**src/rtl/viterbi_pkg.sv**
```systemverilog
// Shared trellis definitions for the rate-1/2, K=3 convolutional code (G0=7, G1=5).
// The encoder and the Viterbi decoder both use this state numbering.
package viterbi_pkg;

    localparam int K          = 3;
    localparam int NUM_STATES = 4;
    localparam logic [2:0] G0 = 3'b111;
    localparam logic [2:0] G1 = 3'b101;

    typedef enum logic [1:0] {
        DATA,
        TAIL1,
        TAIL2,
        DRAIN
    } enc_state_e;

    // s[1] is the newest bit, so the new input shifts in from the top.
    function automatic logic [1:0] next_state(input logic [1:0] s, input logic u);
        return {u, s[1]};
    endfunction

    function automatic logic [1:0] branch_sym(input logic [1:0] s, input logic u);
        logic [2:0] taps;
        taps = {u, s};
        return {^(taps & G0), ^(taps & G1)};
    endfunction

endpackage

```
**src/rtl/conv_encoder_if.sv**
```systemverilog
// Input bit stream, output symbol stream and frame status of the convolutional encoder.
interface conv_encoder_if #(
    parameter int CNT_W = 16
);
    logic             in_valid_i;
    logic             in_bit_i;
    logic             in_last_i;
    logic             in_ready_o;
    logic             sym_valid_o;
    logic [1:0]       sym_o;
    logic             sym_last_o;
    logic             sym_ready_i;
    logic [CNT_W-1:0] frame_bits_o;
    logic             frame_done_o;

    modport master (
        output in_valid_i, in_bit_i, in_last_i, sym_ready_i,
        input  in_ready_o, sym_valid_o, sym_o, sym_last_o, frame_bits_o, frame_done_o
    );

    modport slave (
        input  in_valid_i, in_bit_i, in_last_i, sym_ready_i,
        output in_ready_o, sym_valid_o, sym_o, sym_last_o, frame_bits_o, frame_done_o
    );
endinterface

```
**src/rtl/conv_encoder.sv**
```systemverilog
// Rate-1/2 convolutional encoder with a single registered output symbol and
// automatic two-bit zero tail so every frame ends the trellis in state 0.
module conv_encoder #(
    parameter int K     = 3,
    parameter int CNT_W = 16
) (
    input logic           clk_i,
    input logic           rst_ni,
    conv_encoder_if.slave bus
);
    import viterbi_pkg::*;

    enc_state_e       state_q, state_d;
    logic [K-2:0]     trellis_q;
    logic             sym_valid_q;
    logic             sym_last_q;
    logic [1:0]       sym_q;
    logic [CNT_W-1:0] frame_bits_q;
    logic             new_frame_q;

    logic slot_free;
    logic load;
    logic load_u;
    logic load_last;
    logic data_accept;
    logic in_ready;
    logic frame_done;

    assign slot_free = !sym_valid_q || bus.sym_ready_i;

    // The output register is refilled in the same cycle it drains, so data
    // and tail symbols stream at one per cycle when the sink keeps up.
    always_comb begin
        state_d     = state_q;
        load        = 1'b0;
        load_u      = 1'b0;
        load_last   = 1'b0;
        data_accept = 1'b0;
        in_ready    = 1'b0;
        frame_done  = 1'b0;
        case (state_q)
            DATA: begin
                in_ready = slot_free;
                if (bus.in_valid_i && slot_free) begin
                    load        = 1'b1;
                    load_u      = bus.in_bit_i;
                    data_accept = 1'b1;
                    if (bus.in_last_i) begin
                        state_d = TAIL1;
                    end
                end
            end
            TAIL1: begin
                if (slot_free) begin
                    load    = 1'b1;
                    state_d = TAIL2;
                end
            end
            TAIL2: begin
                if (slot_free) begin
                    load      = 1'b1;
                    load_last = 1'b1;
                    state_d   = DRAIN;
                end
            end
            DRAIN: begin
                if (sym_valid_q && bus.sym_ready_i && sym_last_q) begin
                    frame_done = 1'b1;
                    state_d    = DATA;
                end
            end
            default: state_d = DATA;
        endcase
    end

    always_ff @(posedge clk_i or negedge rst_ni) begin
        if (!rst_ni) begin
            state_q <= DATA;
        end else begin
            state_q <= state_d;
        end
    end

    // Trellis state and symbol register advance together; an unreloaded
    // symbol keeps its value but loses valid/last once consumed.
    always_ff @(posedge clk_i or negedge rst_ni) begin
        if (!rst_ni) begin
            trellis_q   <= '0;
            sym_q       <= 2'b00;
            sym_valid_q <= 1'b0;
            sym_last_q  <= 1'b0;
        end else if (load) begin
            trellis_q   <= next_state(trellis_q, load_u);
            sym_q       <= branch_sym(trellis_q, load_u);
            sym_valid_q <= 1'b1;
            sym_last_q  <= load_last;
        end else if (bus.sym_ready_i) begin
            sym_valid_q <= 1'b0;
            sym_last_q  <= 1'b0;
        end
    end

    // The count restarts at 1 on the first bit of each frame and otherwise
    // holds, so the previous frame's length stays visible between frames.
    always_ff @(posedge clk_i or negedge rst_ni) begin
        if (!rst_ni) begin
            frame_bits_q <= '0;
            new_frame_q  <= 1'b1;
        end else begin
            if (data_accept) begin
                new_frame_q <= 1'b0;
                if (new_frame_q) begin
                    frame_bits_q <= CNT_W'(1);
                end else if (frame_bits_q != {CNT_W{1'b1}}) begin
                    frame_bits_q <= frame_bits_q + CNT_W'(1);
                end
            end
            if (frame_done) begin
                new_frame_q <= 1'b1;
            end
        end
    end

    assign bus.in_ready_o   = in_ready;
    assign bus.sym_valid_o  = sym_valid_q;
    assign bus.sym_o        = sym_q;
    assign bus.sym_last_o   = sym_last_q;
    assign bus.frame_bits_o = frame_bits_q;
    assign bus.frame_done_o = frame_done;

endmodule

```
**src/flat_wrapper.sv**
```systemverilog
// flat-port wrapper written by rule: the top's interface ports become plain ports
module conv_encoder_flat import viterbi_pkg::*;
#(
    parameter int K     = 3,
    parameter int CNT_W = 16
)
  (clk_i, rst_ni, bus_in_valid_i, bus_in_bit_i, bus_in_last_i, bus_sym_ready_i, bus_in_ready_o, bus_sym_valid_o, bus_sym_o, bus_sym_last_o, bus_frame_bits_o, bus_frame_done_o);
  conv_encoder_if #(.CNT_W(CNT_W)) bus_i ();
  input logic clk_i;
  input logic rst_ni;
  input wire logic [$bits(bus_i.in_valid_i)-1:0] bus_in_valid_i;
  input wire logic [$bits(bus_i.in_bit_i)-1:0] bus_in_bit_i;
  input wire logic [$bits(bus_i.in_last_i)-1:0] bus_in_last_i;
  input wire logic [$bits(bus_i.sym_ready_i)-1:0] bus_sym_ready_i;
  output wire logic [$bits(bus_i.in_ready_o)-1:0] bus_in_ready_o;
  output wire logic [$bits(bus_i.sym_valid_o)-1:0] bus_sym_valid_o;
  output wire logic [$bits(bus_i.sym_o)-1:0] bus_sym_o;
  output wire logic [$bits(bus_i.sym_last_o)-1:0] bus_sym_last_o;
  output wire logic [$bits(bus_i.frame_bits_o)-1:0] bus_frame_bits_o;
  output wire logic [$bits(bus_i.frame_done_o)-1:0] bus_frame_done_o;
  assign bus_i.in_valid_i = bus_in_valid_i;
  assign bus_i.in_bit_i = bus_in_bit_i;
  assign bus_i.in_last_i = bus_in_last_i;
  assign bus_i.sym_ready_i = bus_sym_ready_i;
  assign bus_in_ready_o = bus_i.in_ready_o;
  assign bus_sym_valid_o = bus_i.sym_valid_o;
  assign bus_sym_o = bus_i.sym_o;
  assign bus_sym_last_o = bus_i.sym_last_o;
  assign bus_frame_bits_o = bus_i.frame_bits_o;
  assign bus_frame_done_o = bus_i.frame_done_o;
  conv_encoder #(.K(K), .CNT_W(CNT_W)) u_core (.clk_i(clk_i), .rst_ni(rst_ni), .bus(bus_i));
endmodule
```
**config.mk**
```make
export PLATFORM = asap7
export DESIGN_NAME = conv_encoder_flat
export DESIGN_NICKNAME = d
export VERILOG_FILES = /design/src/rtl/viterbi_pkg.sv /design/src/rtl/conv_encoder_if.sv /design/src/rtl/conv_encoder.sv /design/src/flat_wrapper.sv
export SDC_FILE = /design/constraint.sdc
export NUM_CORES = 1
export LEC_CHECK = 0
export BUFFER_PORTS_ARGS = -buffer_cell BUFx2_ASAP7_75t_R
export CELL_PAD_IN_SITES_DETAIL_PLACEMENT = 0
export CELL_PAD_IN_SITES_GLOBAL_PLACEMENT = 1
export CORE_MARGIN = 3
export CORE_UTILIZATION = 35
export CORNER = WC
export CTS_BUF_LIST = BUFx16f_ASAP7_75t_R
export DETAILED_ROUTE_END_ITERATION = 6
export PLACE_DENSITY_LB_ADDON = 0.1
export SYNTH_ARGS = -nofsm -noshare
export SYNTH_HDL_FRONTEND = slang
export SYNTH_SLANG_ARGS = --single-unit
```
**constraint.sdc**
```tcl
# times in ps, capacitances in fF
create_clock -name clk_i -period 970 [get_ports clk_i]
set_clock_uncertainty 5 [all_clocks]
set_input_delay 97 -clock clk_i [delete_from_list [all_inputs] [get_ports clk_i]]
set_output_delay 97 -clock clk_i [all_outputs]
set_load 1 [all_outputs]
```
Word level (Yosys, flattened, before mapping)
Cells that the tools add are included.

Bits in registers: 25. Output and inout port bits: 22. Word-level logic and storage cells: 54.

$add $sub $neg: 1. Equal/unequal tests: 9. Multiplexer cells: 23. Reduce and logical (&&, ||, !) cells: 14.

Operators with widths (number): $mux W16 (2); $add A16 B1 Y16 const B (1); $ne A16 B16 Y1 const B (1); $mux W1 (14); $mux W2 (5); $ne A2 B1 Y1 const B (4); $pmux W2 S4 (1); $reduce_bool A2 Y1 (3); $reduce_xor A3 Y1 (2); $reduce_and A5 Y1 (1); $eq A2 B2 Y1 const B (2); $logic_and A1 B1 Y1 (3); $eq A2 B1 Y1 const B (1); $logic_not A2 Y1 (1); $ne A2 B2 Y1 const B (1); $pmux W1 S2 (1); $reduce_and A2 Y1 (1); $reduce_or A2 Y1 (1); $logic_not A1 Y1 (1); $logic_or A1 B1 Y1 (1).

Logic depth before layout (Yosys ltp)
Gate-level depths: netlist (run 1).

Depth in word-level cells: 7. Depth in mapped cells: 6. Gate-level depth less buffers: 5.

Worst setup path before layout (run 1)
Ideal clock, no wire load.

Kind: reg-to-reg. Start: reg u_core.frame_bits_q[8] (netlist: u_core.bus.frame_bits_o[8]). End: reg u_core.frame_bits_q[0] (netlist: u_core.bus.frame_bits_o[0]). Arrival time: 417.0 ps. Setup slack: 513.4 ps. Cell stages (with the launch flop): 6. Buffers on the path: 0. Clock period less this slack: 456.6 ps. Cells stage by stage: DFFASRHQNx1 -> OR4x1 -> OR5x1 -> OA21x2 -> NAND2x1 -> OA21x2.

Word-level cells in the longest chain between the ends: 3.

RTL lines: start, declared (RTL line conv_encoder.sv:18) `logic [CNT_W-1:0] frame_bits_q;`; start signal, assigned (RTL line conv_encoder.sv:115) `frame_bits_q <= frame_bits_q + CNT_W'(1);`; $ne A16 B16 Y1 (RTL line conv_encoder.sv:114) `end else if (frame_bits_q != {CNT_W{1'b1}}) begin`; $reduce_bool A2 Y1 (no source line); $reduce_and A2 Y1 (no source line).

Every way passes these cells. A chain may end at the register's enable or synchronous reset.

Final worst setup path (run 1)
Start: reg u_core.new_frame_q. End: reg u_core.frame_bits_q[0] (netlist: u_core.bus.frame_bits_o[0]).

Word-level cells in the longest chain between the ends: 2. Elaborated cells between the ends (all ways): 3.

RTL lines: start, declared (RTL line conv_encoder.sv:19) `logic new_frame_q;`; start signal, assigned (RTL line conv_encoder.sv:108) `new_frame_q <= 1'b1;`; start signal, assigned (RTL line conv_encoder.sv:111) `new_frame_q <= 1'b0;`; start signal, assigned (RTL line conv_encoder.sv:119) `new_frame_q <= 1'b1;`; $reduce_bool A2 Y1 (no source line); $reduce_and A2 Y1 (no source line).

Several ways; a longest one is shown, not always the timed one.

==> metrics, run 1 <==
chip height between 10 and 15 um; cts repair resizes 0; post-route cell area between 20 and 30 sq um; CORE AREA between 50 and 60 sq um; CTS clk-pin slew, worst paths 17 ps; worst r2r src u_core.new_frame_q; fin. max-slew vios 0; die width 13.94 um; DIE AREA 194.4 sq um; # hold bufs at CTS 0; Num Clock Sinks 25; largest net degree at the start of global routing 26; Yosys warnings 1; crit-path cells BUFx2 > INVx1 > OR4x1 > OA21x2 > NAND2x1 > OA21x2; worst skew pair latency between 50 and 60 ps; Power Dens Cells around 4400 mW/mm^2; most common cell after layout, fill and taps aside INVx1; CP Max Fanout 24; clock tree buffer depth 2; Largest delay share family, worst path buffers and inverters; Min Clock Period, post-route 503.4 ps; setup repair bufs after CTS 0; flops & latches, synth 25; hpwl dp between 400 and 500 um; most frequent CP cell OA21x2; Final Wtd Congestion roughly 0.56; Max Cap Violations 0; average size of a mapped cell ~0.13 sq um; Vias 1746; most frequent cells in the layout INVx1, BUFx2, DFFASRHQNx1, TIEHIx1, AO21x1; Final #Nets 228; crit end category flip-flop; I/O Pins 28; row count 28; Area Overhead vs Synth 23.50%; worst-margin pin slew around 180 ps; antenna cells 0; Buf/Inv on CP 2; CTS buffer count 3; final hold violations 0; final setup violation count 0; status finished, final reports clean; Max stage delay on crit path about 84 ps; Slew headroom around 44%; Critical Path AT 520 ps; Pwr Total 118.9 uW; post-detailed-route via-to-cell ratio 6.303; Synth Instances 172; Final period util around 52%; vias in the first global route 1592; worst min-delay path category primary input to asynchronous set/reset pin; Setup crit start u_core.new_frame_q; LEAKAGE 0.2622 uW; Pre-Repair DR Iteration Count 2; RSZ-0062 raised after global routing no; GR Util All Layers between 3 and 4%; CTS root buf BUFx16f; IO buf count 27; share of cells above drive strength 1 approximately a fifth; first-pass GRT wire length approximately 800 um; Crit Path Class flip-flop to flip-flop; Slowest-stage cell, CP BUFx2; register area share after synthesis 42.90%; Setup TNS 0 ps; Residual DRC 0; CTS H-tree depth 1; Post-DP Area 26.27 sq um; post-route ant nets 0; Starting DRT DRC Count 79; Fmax between 1.5 and 2 GHz; routed wire length a little over 500 um; GR Overflow Total 0; Critical Path RT about 990 ps; CTS tree done; Worst Setup Start Kind flip-flop; VDD IR max 1167 uV; cell area after synthesis 22.09 sq um; Initial Utilization between 30% and 40%; Routed WL per cell 1.870 um; Synth cell types 27
[cell families (layout without fill, tap and decap cells)]
logic type	after synthesis	count (layout)	share of synthesized area [%]
AO/OA/AOI/OAI	41	41	19.41
XOR/XNOR	2	2	1.452
buffers and inverters	38	63	8.647
flip-flops	25	25	42.90
other	1	25	0.1980
AND/OR/NAND/NOR	65	65	27.39
[routing by layer]
layer / vias to the layer above / GRT usage (%) / wire length [um]
M7: - / 0 / 0
M6: 0 / 0 / 0
M5: 0 / 0.6161 / 13
M4: 20 / 1.759 / 57
M3: 94 / 6.512 / 258
M2: 964 / 6.461 / 189
M1: 668 / - / -
[worst register-to-register path, delay by kind of cell (launching register included)]
kind                   cells  stage delay, ps
DFF                        1              78
and+or+nand+nor            2             130
buffers and inverters      2             153
AOI/OAI and AO/OA          2             109
[worst paths after layout]
check / endpoint / slack [ps] / cells after the start
hold / removal: u_core.bus.frame_bits_o[4] / 72 / 1
max in group asynchronous: u_core.new_frame_q / 801 / 1
hold reg to reg: u_core.bus.frame_bits_o[14] / 93 / 1
setup reg to reg: u_core.bus.frame_bits_o[0] / 467 / 6
setup / recovery: u_core.bus.frame_bits_o[0] / 467 / 6
min in group clk_i: u_core.trellis_q[1] / 91 / 3
[registers in the layout, indices dropped and copies added, names as in the netlist]
register / cells
u_core.bus.frame_bits_o: 16
u_core.bus.sym_last_o: 1
u_core.bus.sym_o: 2
u_core.bus.sym_valid_o: 1
u_core.new_frame_q: 1
u_core.state_q: 2
u_core.trellis_q: 2
[cell usage after synthesis (all sizes together)]
library cell | instances | area, sq um
AOI211 | 1 | 0.1750
OAI21 | 8 | 0.9331
OA21 | 3 | 0.3062
OR5 | 3 | 0.3499
AO22 | 1 | 0.1312
AO221 | 1 | 0.1458
INV | 31 | 1.371
DFFASRHQN | 25 | 9.477
NAND2 | 9 | 0.7873
BUF | 7 | 0.5395
OR2 | 4 | 0.3499
XNOR2 | 1 | 0.1604
OR4 | 6 | 0.6124
XOR2 | 1 | 0.1604
AND4 | 5 | 0.5103
AND2 | 3 | 0.2624
OR3 | 14 | 1.225
AO21 | 19 | 1.662
AND3 | 8 | 0.6998
TIEHI | 1 | 0.04374
AND5 | 4 | 0.4666
AO32 | 3 | 0.3499
AOI21 | 2 | 0.2333
NOR2 | 9 | 0.7873
OA211 | 3 | 0.3499
[report_power, final]
| part | total [uW] | internal (uW) | switching, uW | leakage, uW |
|---|---|---|---|---|
| registers | 42.5 | 32.5 | 9.89 | 0.0556 |
| clock network | 25.8 | 16.9 | 8.82 | 0.0216 |
| logic | 50.6 | 24.3 | 26.2 | 0.185 |
| total | 119 | 73.7 | 44.9 | 0.262 |
[stage by stage]
step | instances | utilization, % | worst slack, ps | hold slack, ps
after floorplan | 196 | - | 513.4 | 49.16
after global placement | 273 | 44.08 | 468.6 | 90.41
after detailed placement | 273 | 44.08 | 466.5 | 92.57
after CTS | 277 | 45.77 | 464.7 | 77.06
after global routing | 277 | 45.77 | 447.7 | 77.60
final | 277 | 45.77 | 466.6 | 72.32
[layout make-up]
cell class / count / area (sq um)
tap: 56 / 1.633
sequential: 25 / 9.477
clock buffer: 3 / 0.9623
clock inverter: 1 / 0.04374
fill: 329 / 32.32
tie: 25 / 1.094
inverter: 31 / 1.371
timing repair buffer: 28 / 2.041
multi-input combinational: 108 / 10.66
Power figures use the tool's default switching activity.
==> inputs of run 2 (changes only) <==
Settings changed: ABC_AREA from default to 1.
Clock period 970 ps to 460 ps, I/O delays scaled along.
==> run 2 against run 1 <==
Utilization shrank 0.51 points; via count grew 0.29%; combinational power down 86%; clock-buffer cell count stayed put; die area rose by 11%; sequential share of layout area fell by 5.8 points; flip-flop and latch count is the same; total power fell by 21%; global-route usage decreased by 0.073 points; highest routed layer unchanged.
==> metrics, run 2 <==
Power Dens Cells 2866 mW/mm^2 (was 4357 mW/mm^2); Area Overhead vs Synth 24.24% (was 23.50%); Routed WL per cell 1.617 um (was 1.870 um); worst-margin pin slew 183.4 ps (was 178.7 ps); worst min-delay path category primary input to asynchronous set/reset pin (unchanged); max reg flops 16 (unchanged); Worst Setup Start Kind flip-flop (unchanged); most frequent cells in the layout BUFx2, NOR2x1, NAND2x1 (was INVx1, BUFx2, DFFASRHQNx1, TIEHIx1, AO21x1); Hold WS 25.05 ps (was 72.32 ps); IO buf count 27 (unchanged); post-route cell area 32.73 sq um (was 27.28 sq um); cts repair resizes 0 (unchanged); Critical Path AT 437 ps (was 520 ps); crit end category flip-flop (unchanged); most common cell after layout, fill and taps aside BUFx2 (was INVx1); GR Overflow Total 0 (unchanged); register area share after synthesis 35.97% (was 42.90%); status finished, final reports clean (unchanged); Pre-Repair DR Iteration Count 2 (unchanged); Top FF cell, synth DFFASRHQNx1 (unchanged); Vias 1751 (was 1746); GR Util All Layers 3.101% (was 3.175%); cell area after synthesis 26.35 sq um (was 22.09 sq um); CTS buffer count 3 (unchanged); flops & latches, synth 25 (unchanged); worst skew pair latency 52 ps (about the same); Final Wtd Congestion 0.5200 (was 0.5571); post-detailed-route via-to-cell ratio 5.404 (was 6.303); LEAKAGE 0.3966 uW (was 0.2622 uW); DIE AREA 215.4 sq um (was 194.4 sq um); crit-path cells NAND2x2 > NOR2x2 > NAND2x1 > INVx1 > OAI21x1 > BUFx2 > NAND2x1 > OAI21x1 (was BUFx2 > INVx1 > OR4x1 > OA21x2 > NAND2x1 > OA21x2); row count 31 (was 28); final setup violation count 0 (unchanged); CP Max Fanout 6 (was 24); Starting DRT DRC Count 26 (was 79); worst r2r path cells 8 (was 6); Slew headroom 42.69% (was 44.16%); vias in the first global route 1680 (was 1592); post-route ant nets 0 (unchanged); CTS clk-pin slew, worst paths 17 ps (about the same); final hold violations 0 (unchanged); RSZ-0062 raised after global routing no (unchanged); Initial Utilization 36.43% (was 37.06%); Yosys warnings 1 (unchanged); CTS H-tree depth 1 (unchanged); Post-DP Area 31.73 sq um (was 26.27 sq um); CORE AREA 72.32 sq um (was 59.60 sq um); VDD IR max 2447 uV (was 1167 uV); chip height 14.68 um (was 13.94 um); antenna cells 0 (unchanged); Max Cap Violations 0 (unchanged); dpl ws 33.71 ps (was 466.5 ps); die width 14.68 um (was 13.94 um); clock tree buffer depth 2 (unchanged); largest net degree at the start of global routing 26 (unchanged); routed wire length 524 um (was 518 um); synth top area cells DFFASRHQNx1, OAI21x1, NAND2x1 (was DFFASRHQNx1, AO21x1, INVx1); # hold bufs at CTS 0 (unchanged); first-pass GRT wire length 848 um (was 815 um); share of the synthesized area in the top cell type 35.97% (was 42.90%); share of cells above drive strength 1 32.06% (was 21.27%); Synth Instances 197 (was 172); setup repair bufs after CTS 0 (unchanged); I/O Pins 28 (unchanged); Setup TNS 0 ps (unchanged); Synth area leader DFFASRHQNx1 (unchanged); CTS root buf BUFx16f (unchanged); fraction of registers with async set or reset after synthesis 100.0% (unchanged); hpwl dp 432.2 um (was 406.3 um); Num Clock Sinks 25 (unchanged); Min Clock Period, post-route 421.1 ps (was 503.4 ps); Synth top cells by count NAND2x1, NOR2x1, OAI21x1 (was INVx1, DFFASRHQNx1, AO21x1); Final period util 91.53% (was 51.90%); Residual DRC 0 (unchanged); fin. max-slew vios 0 (unchanged); Final #Nets 269 (was 228); average size of a mapped cell 0.1337 sq um (was 0.1284 sq um); final worst slack 38.94 ps (was 466.6 ps); Fmax 2.375 GHz (was 1.986 GHz); CTS tree done (unchanged); Synth cell types 22 (was 27); Slowest-stage cell, CP DFFASRHQNx1 (was BUFx2); Critical Path RT 476 ps (was 986 ps); Max stage delay on crit path 118 ps (was 84 ps); Crit Path Class flip-flop to flip-flop (unchanged)
run 2: cell types whose count changed in the layout (fill, tap and decap cells not counted), sizes merged, moves of 5 or more:
cell   before  now
OR4         6    0
OR3        14    1
NOR2        9   31
AND4        5    0
OAI21       8   27
AO21       19    9
BUF        31   44
NAND2       9   43
XOR2        1    9
run 2: metal layers:
layer | global-route usage (%) | wire length [um] | vias up
M7 | 0 | 0 | -
M6 | 0 | 0 | 0
M5 | 1.275 | 32 | 0
M4 | 1.365 | 35 | 22
M3 | 5.915 | 242 | 56
M2 | 6.560 | 214 | 963
M1 | - | - | 710
run 2: worst paths after layout:
| kind | end | slack [ps] | from |
|---|---|---|---|
| max | u_core.bus.frame_bits_o[14] | 39 | u_core.state_q[0] |
| min | u_core.bus.frame_bits_o[7] | 25 | rst_ni |
| max reg2reg | u_core.bus.frame_bits_o[14] | 39 | u_core.state_q[0] |
| min reg2reg | u_core.trellis_q[1] | 93 | u_core.trellis_q[1] |
| max in group asynchronous | u_core.new_frame_q | 341 | rst_ni |
| min in group clk_i | u_core.trellis_q[1] | 38 | bus_in_bit_i |
run 2: worst max-delay path, delay by kind of cell, from the launching register on:
kind            cells  cell delay (ps)
flops               1              118
simple gates        4              134
buf+inv             2               93
compound gates      2               39
run 2: cells by family after synthesis:
| family | synth area share [%] |
|---|---|
| XOR/XNOR | 5.479 |
| buffers and inverters | 7.969 |
| AND/OR/NAND/NOR | 32.43 |
| flip-flops | 35.97 |
| AO/OA/AOI/OAI | 17.99 |
| other | 0.1660 |
run 2: cell type report:
class | instances | area, sq um
fill | 415 | 39.58
clock buffer | 3 | 0.9623
sequential | 25 | 9.477
clock inverter | 1 | 0.04374
multi-input combinational | 136 | 14.73
tap | 62 | 1.808
timing repair buffer | 41 | 3.106
inverter | 31 | 1.516
tie | 25 | 1.094
run 2: through the flow:
stage          total power (uW)  utilization (%)  std cells
4_1_cts                   94.77            45.26        324
3_5_place_dp              40.29            43.87        320
2_1_floorplan             37.63                -        221
5_1_grt                   97.30            45.26        324
3_3_place_gp              40.31            43.87        320
6_report                  93.81            45.26        324
run 2: where the power goes:
| group | switching [uW] | leakage (uW) | internal [uW] |
|---|---|---|---|
| clock network | 18.5 | 0.0216 | 35.7 |
| registers | 0.491 | 0.0519 | 32.2 |
| logic | 4.10 | 0.323 | 2.49 |
| total | 23.0 | 0.397 | 70.4 |
==> inputs of run 3 (changes only) <==
Settings changed: ABC_AREA 1 to default, CTS_BUF_LIST BUFx16f_ASAP7_75t_R to default.
==> run 3 against run 2 <==
Critical endpoint is now u_core.bus.frame_bits_o[15]; sequential share of layout area increased by 4.8 points; total power increased by 140%; cell count decreased by 8.3%; register-to-register slack got worse by 21 ps; cell area down 14%; hold slack lost 23 ps.
==> metrics, run 3 (same netlist as run 1, synthesis figures left out) <==
M4 WL 53 um (was 35 um); Vias 1753 (was 1751); Hold WS 1.549 ps (was 25.05 ps); fin. max-slew vios 0 (unchanged); worst skew pair latency 76 ps (was 52 ps); final hold violations 0 (unchanged); routed length on M3 266 um (was 242 um); final non-filler cell total 297 (was 324); vias in the first global route 1703 (was 1680); antenna cells 0 (unchanged); IO buf count 27 (unchanged); clock tree buffer depth 2 (unchanged); GR peak layer M3 (was M2); GR Util All Layers 3.338% (was 3.101%); CTS buffer count 3 (unchanged); I/O Pins 28 (unchanged); post-route M2 wirelength 192 um (was 214 um); Max Cap Violations 0 (unchanged); final setup violation count 0 (unchanged); Num Clock Sinks 25 (unchanged); Pre-Repair DR Iteration Count 3 (was 2); Initial Utilization 37.06% (was 36.43%); Routed WL per cell 1.785 um (was 1.617 um); CORE AREA 59.60 sq um (was 72.32 sq um); Cells after DPL 290 (was 320); status finished, final reports clean (unchanged); Area Overhead vs Synth 27.19% (was 24.24%); Crit Path Class flip-flop to flip-flop (unchanged); Residual DRC 0 (unchanged); CTS H-tree depth 1 (unchanged); dpl ws 16.87 ps (was 33.71 ps); Worst Setup Start Kind flip-flop (unchanged); largest net degree at the start of global routing 26 (unchanged); Starting DRT DRC Count 41 (was 26); worst min-delay path category primary input to asynchronous set/reset pin (unchanged); CTS tree done (unchanged); max reg flops 16 (unchanged); hpwl dp 420.1 um (was 432.2 um); post-detailed-route via-to-cell ratio 5.902 (was 5.404); Final #Nets 248 (was 269); final worst slack 17.81 ps (was 38.94 ps); LEAKAGE 0.2737 uW (was 0.3966 uW); Setup TNS 0 ps (unchanged); Core Util, Final 47.14% (was 45.26%); post-route ant nets 0 (unchanged); VDD IR max 1721 uV (was 2447 uV); share of cells above drive strength 1 28.22% (was 32.06%); CTS root buf BUFx2 (was BUFx16f); Power Dens Cells 8135 mW/mm^2 (was 2866 mW/mm^2); worst-margin pin slew 176.3 ps (was 183.4 ps); crit end category flip-flop (unchanged); Fmax 2.261 GHz (was 2.375 GHz); Min Clock Period, post-route 442.2 ps (was 421.1 ps); Final period util 96.13% (was 91.53%); Final Wtd Congestion 0.5580 (was 0.5200); GR Overflow Total 0 (unchanged); most frequent cells in the layout BUFx2, INVx1, DFFASRHQNx1, TIEHIx1, AO21x1 (was BUFx2, NOR2x1, NAND2x1); routed wire length 530 um (was 524 um); row count 28 (was 31); RSZ-0062 raised after global routing no (unchanged); first-pass GRT wire length 850 um (was 848 um); Critical Path AT 489 ps (was 437 ps); cts repair resizes 0 (unchanged); DIE AREA 194.4 sq um (was 215.4 sq um); Slew headroom 44.90% (was 42.69%); M4 Use GR 1.759% (was 1.365%); die width 13.94 um (was 14.68 um); most common cell after layout, fill and taps aside BUFx2 (unchanged); CTS clk-pin slew, worst paths 70 ps (was 17 ps); M2 usage 6.367% (was 6.560%); Critical Path RT 507 ps (was 476 ps); M3 Use GR 7.126% (was 5.915%); CP Max Fanout 4 (was 6); chip height 13.94 um (was 14.68 um)
## run 3: metal layers
layer  part of all wire (%)  vias to the layer above
M7                        0                        -
M6                        0                        0
M5                      3.4                        0
M4                       10                       21
M3                       50                       78
M2                       36                      946
M1                        -                      708
## run 3: power breakdown
| part | leakage [uW] | total, uW | switching (uW) | internal [uW] |
|---|---|---|---|---|
| registers | 0.0556 | 80.9 | 13.0 | 67.9 |
| logic | 0.214 | 125 | 65.2 | 59.5 |
| clock network | 0.00377 | 22.7 | 15.8 | 6.93 |
## run 3: repair_timing
action	in CTS	in global routing
hold buffers	2	0
endpoints found under the setup margin	0	6
hold endpoints to repair	25	0
setup buffers	0	1
## run 3: metrics by stage
step	instance area, sq um	total power [uW]
floorplan	23.14	172.8
global placement	27.51	206.5
detailed placement	27.51	208.1
CTS	27.95	230.7
global route	28.10	241.0
finish	28.10	228.6
## run 3: final timing paths
check / endpoint / from / slack (ps) / cells after the start
worst max-delay path: u_core.bus.frame_bits_o[15] / u_core.bus.frame_bits_o[7] / 18 / 5
worst min-delay path: u_core.bus.frame_bits_o[0] / rst_ni / 2 / 2
worst max register to register: u_core.bus.frame_bits_o[15] / u_core.bus.frame_bits_o[7] / 18 / 5
worst min register to register: u_core.trellis_q[1] / u_core.trellis_q[1] / 89 / 1
max in group asynchronous: u_core.new_frame_q / rst_ni / 355 / 2
min in group clk_i: u_core.bus.sym_last_o / bus_sym_ready_i / 5 / 3
## run 3: area by class of cell
type	instances	area (sq um)
well taps	56	1.633
repair buffers	48	3.572
clock buffers	4	0.2916
tie cells	25	1.094
inverters	31	1.371
flip-flops and latches	25	9.477
fillers	314	31.51
multi-input cells	108	10.66
## run 3: critical path: stages, from the launching register on
cell and delay (ps):
DFFASRHQNx1 112, OR4x1 63, OR5x1 95, OR5x1 76, AO32x1 53, INVx2 12
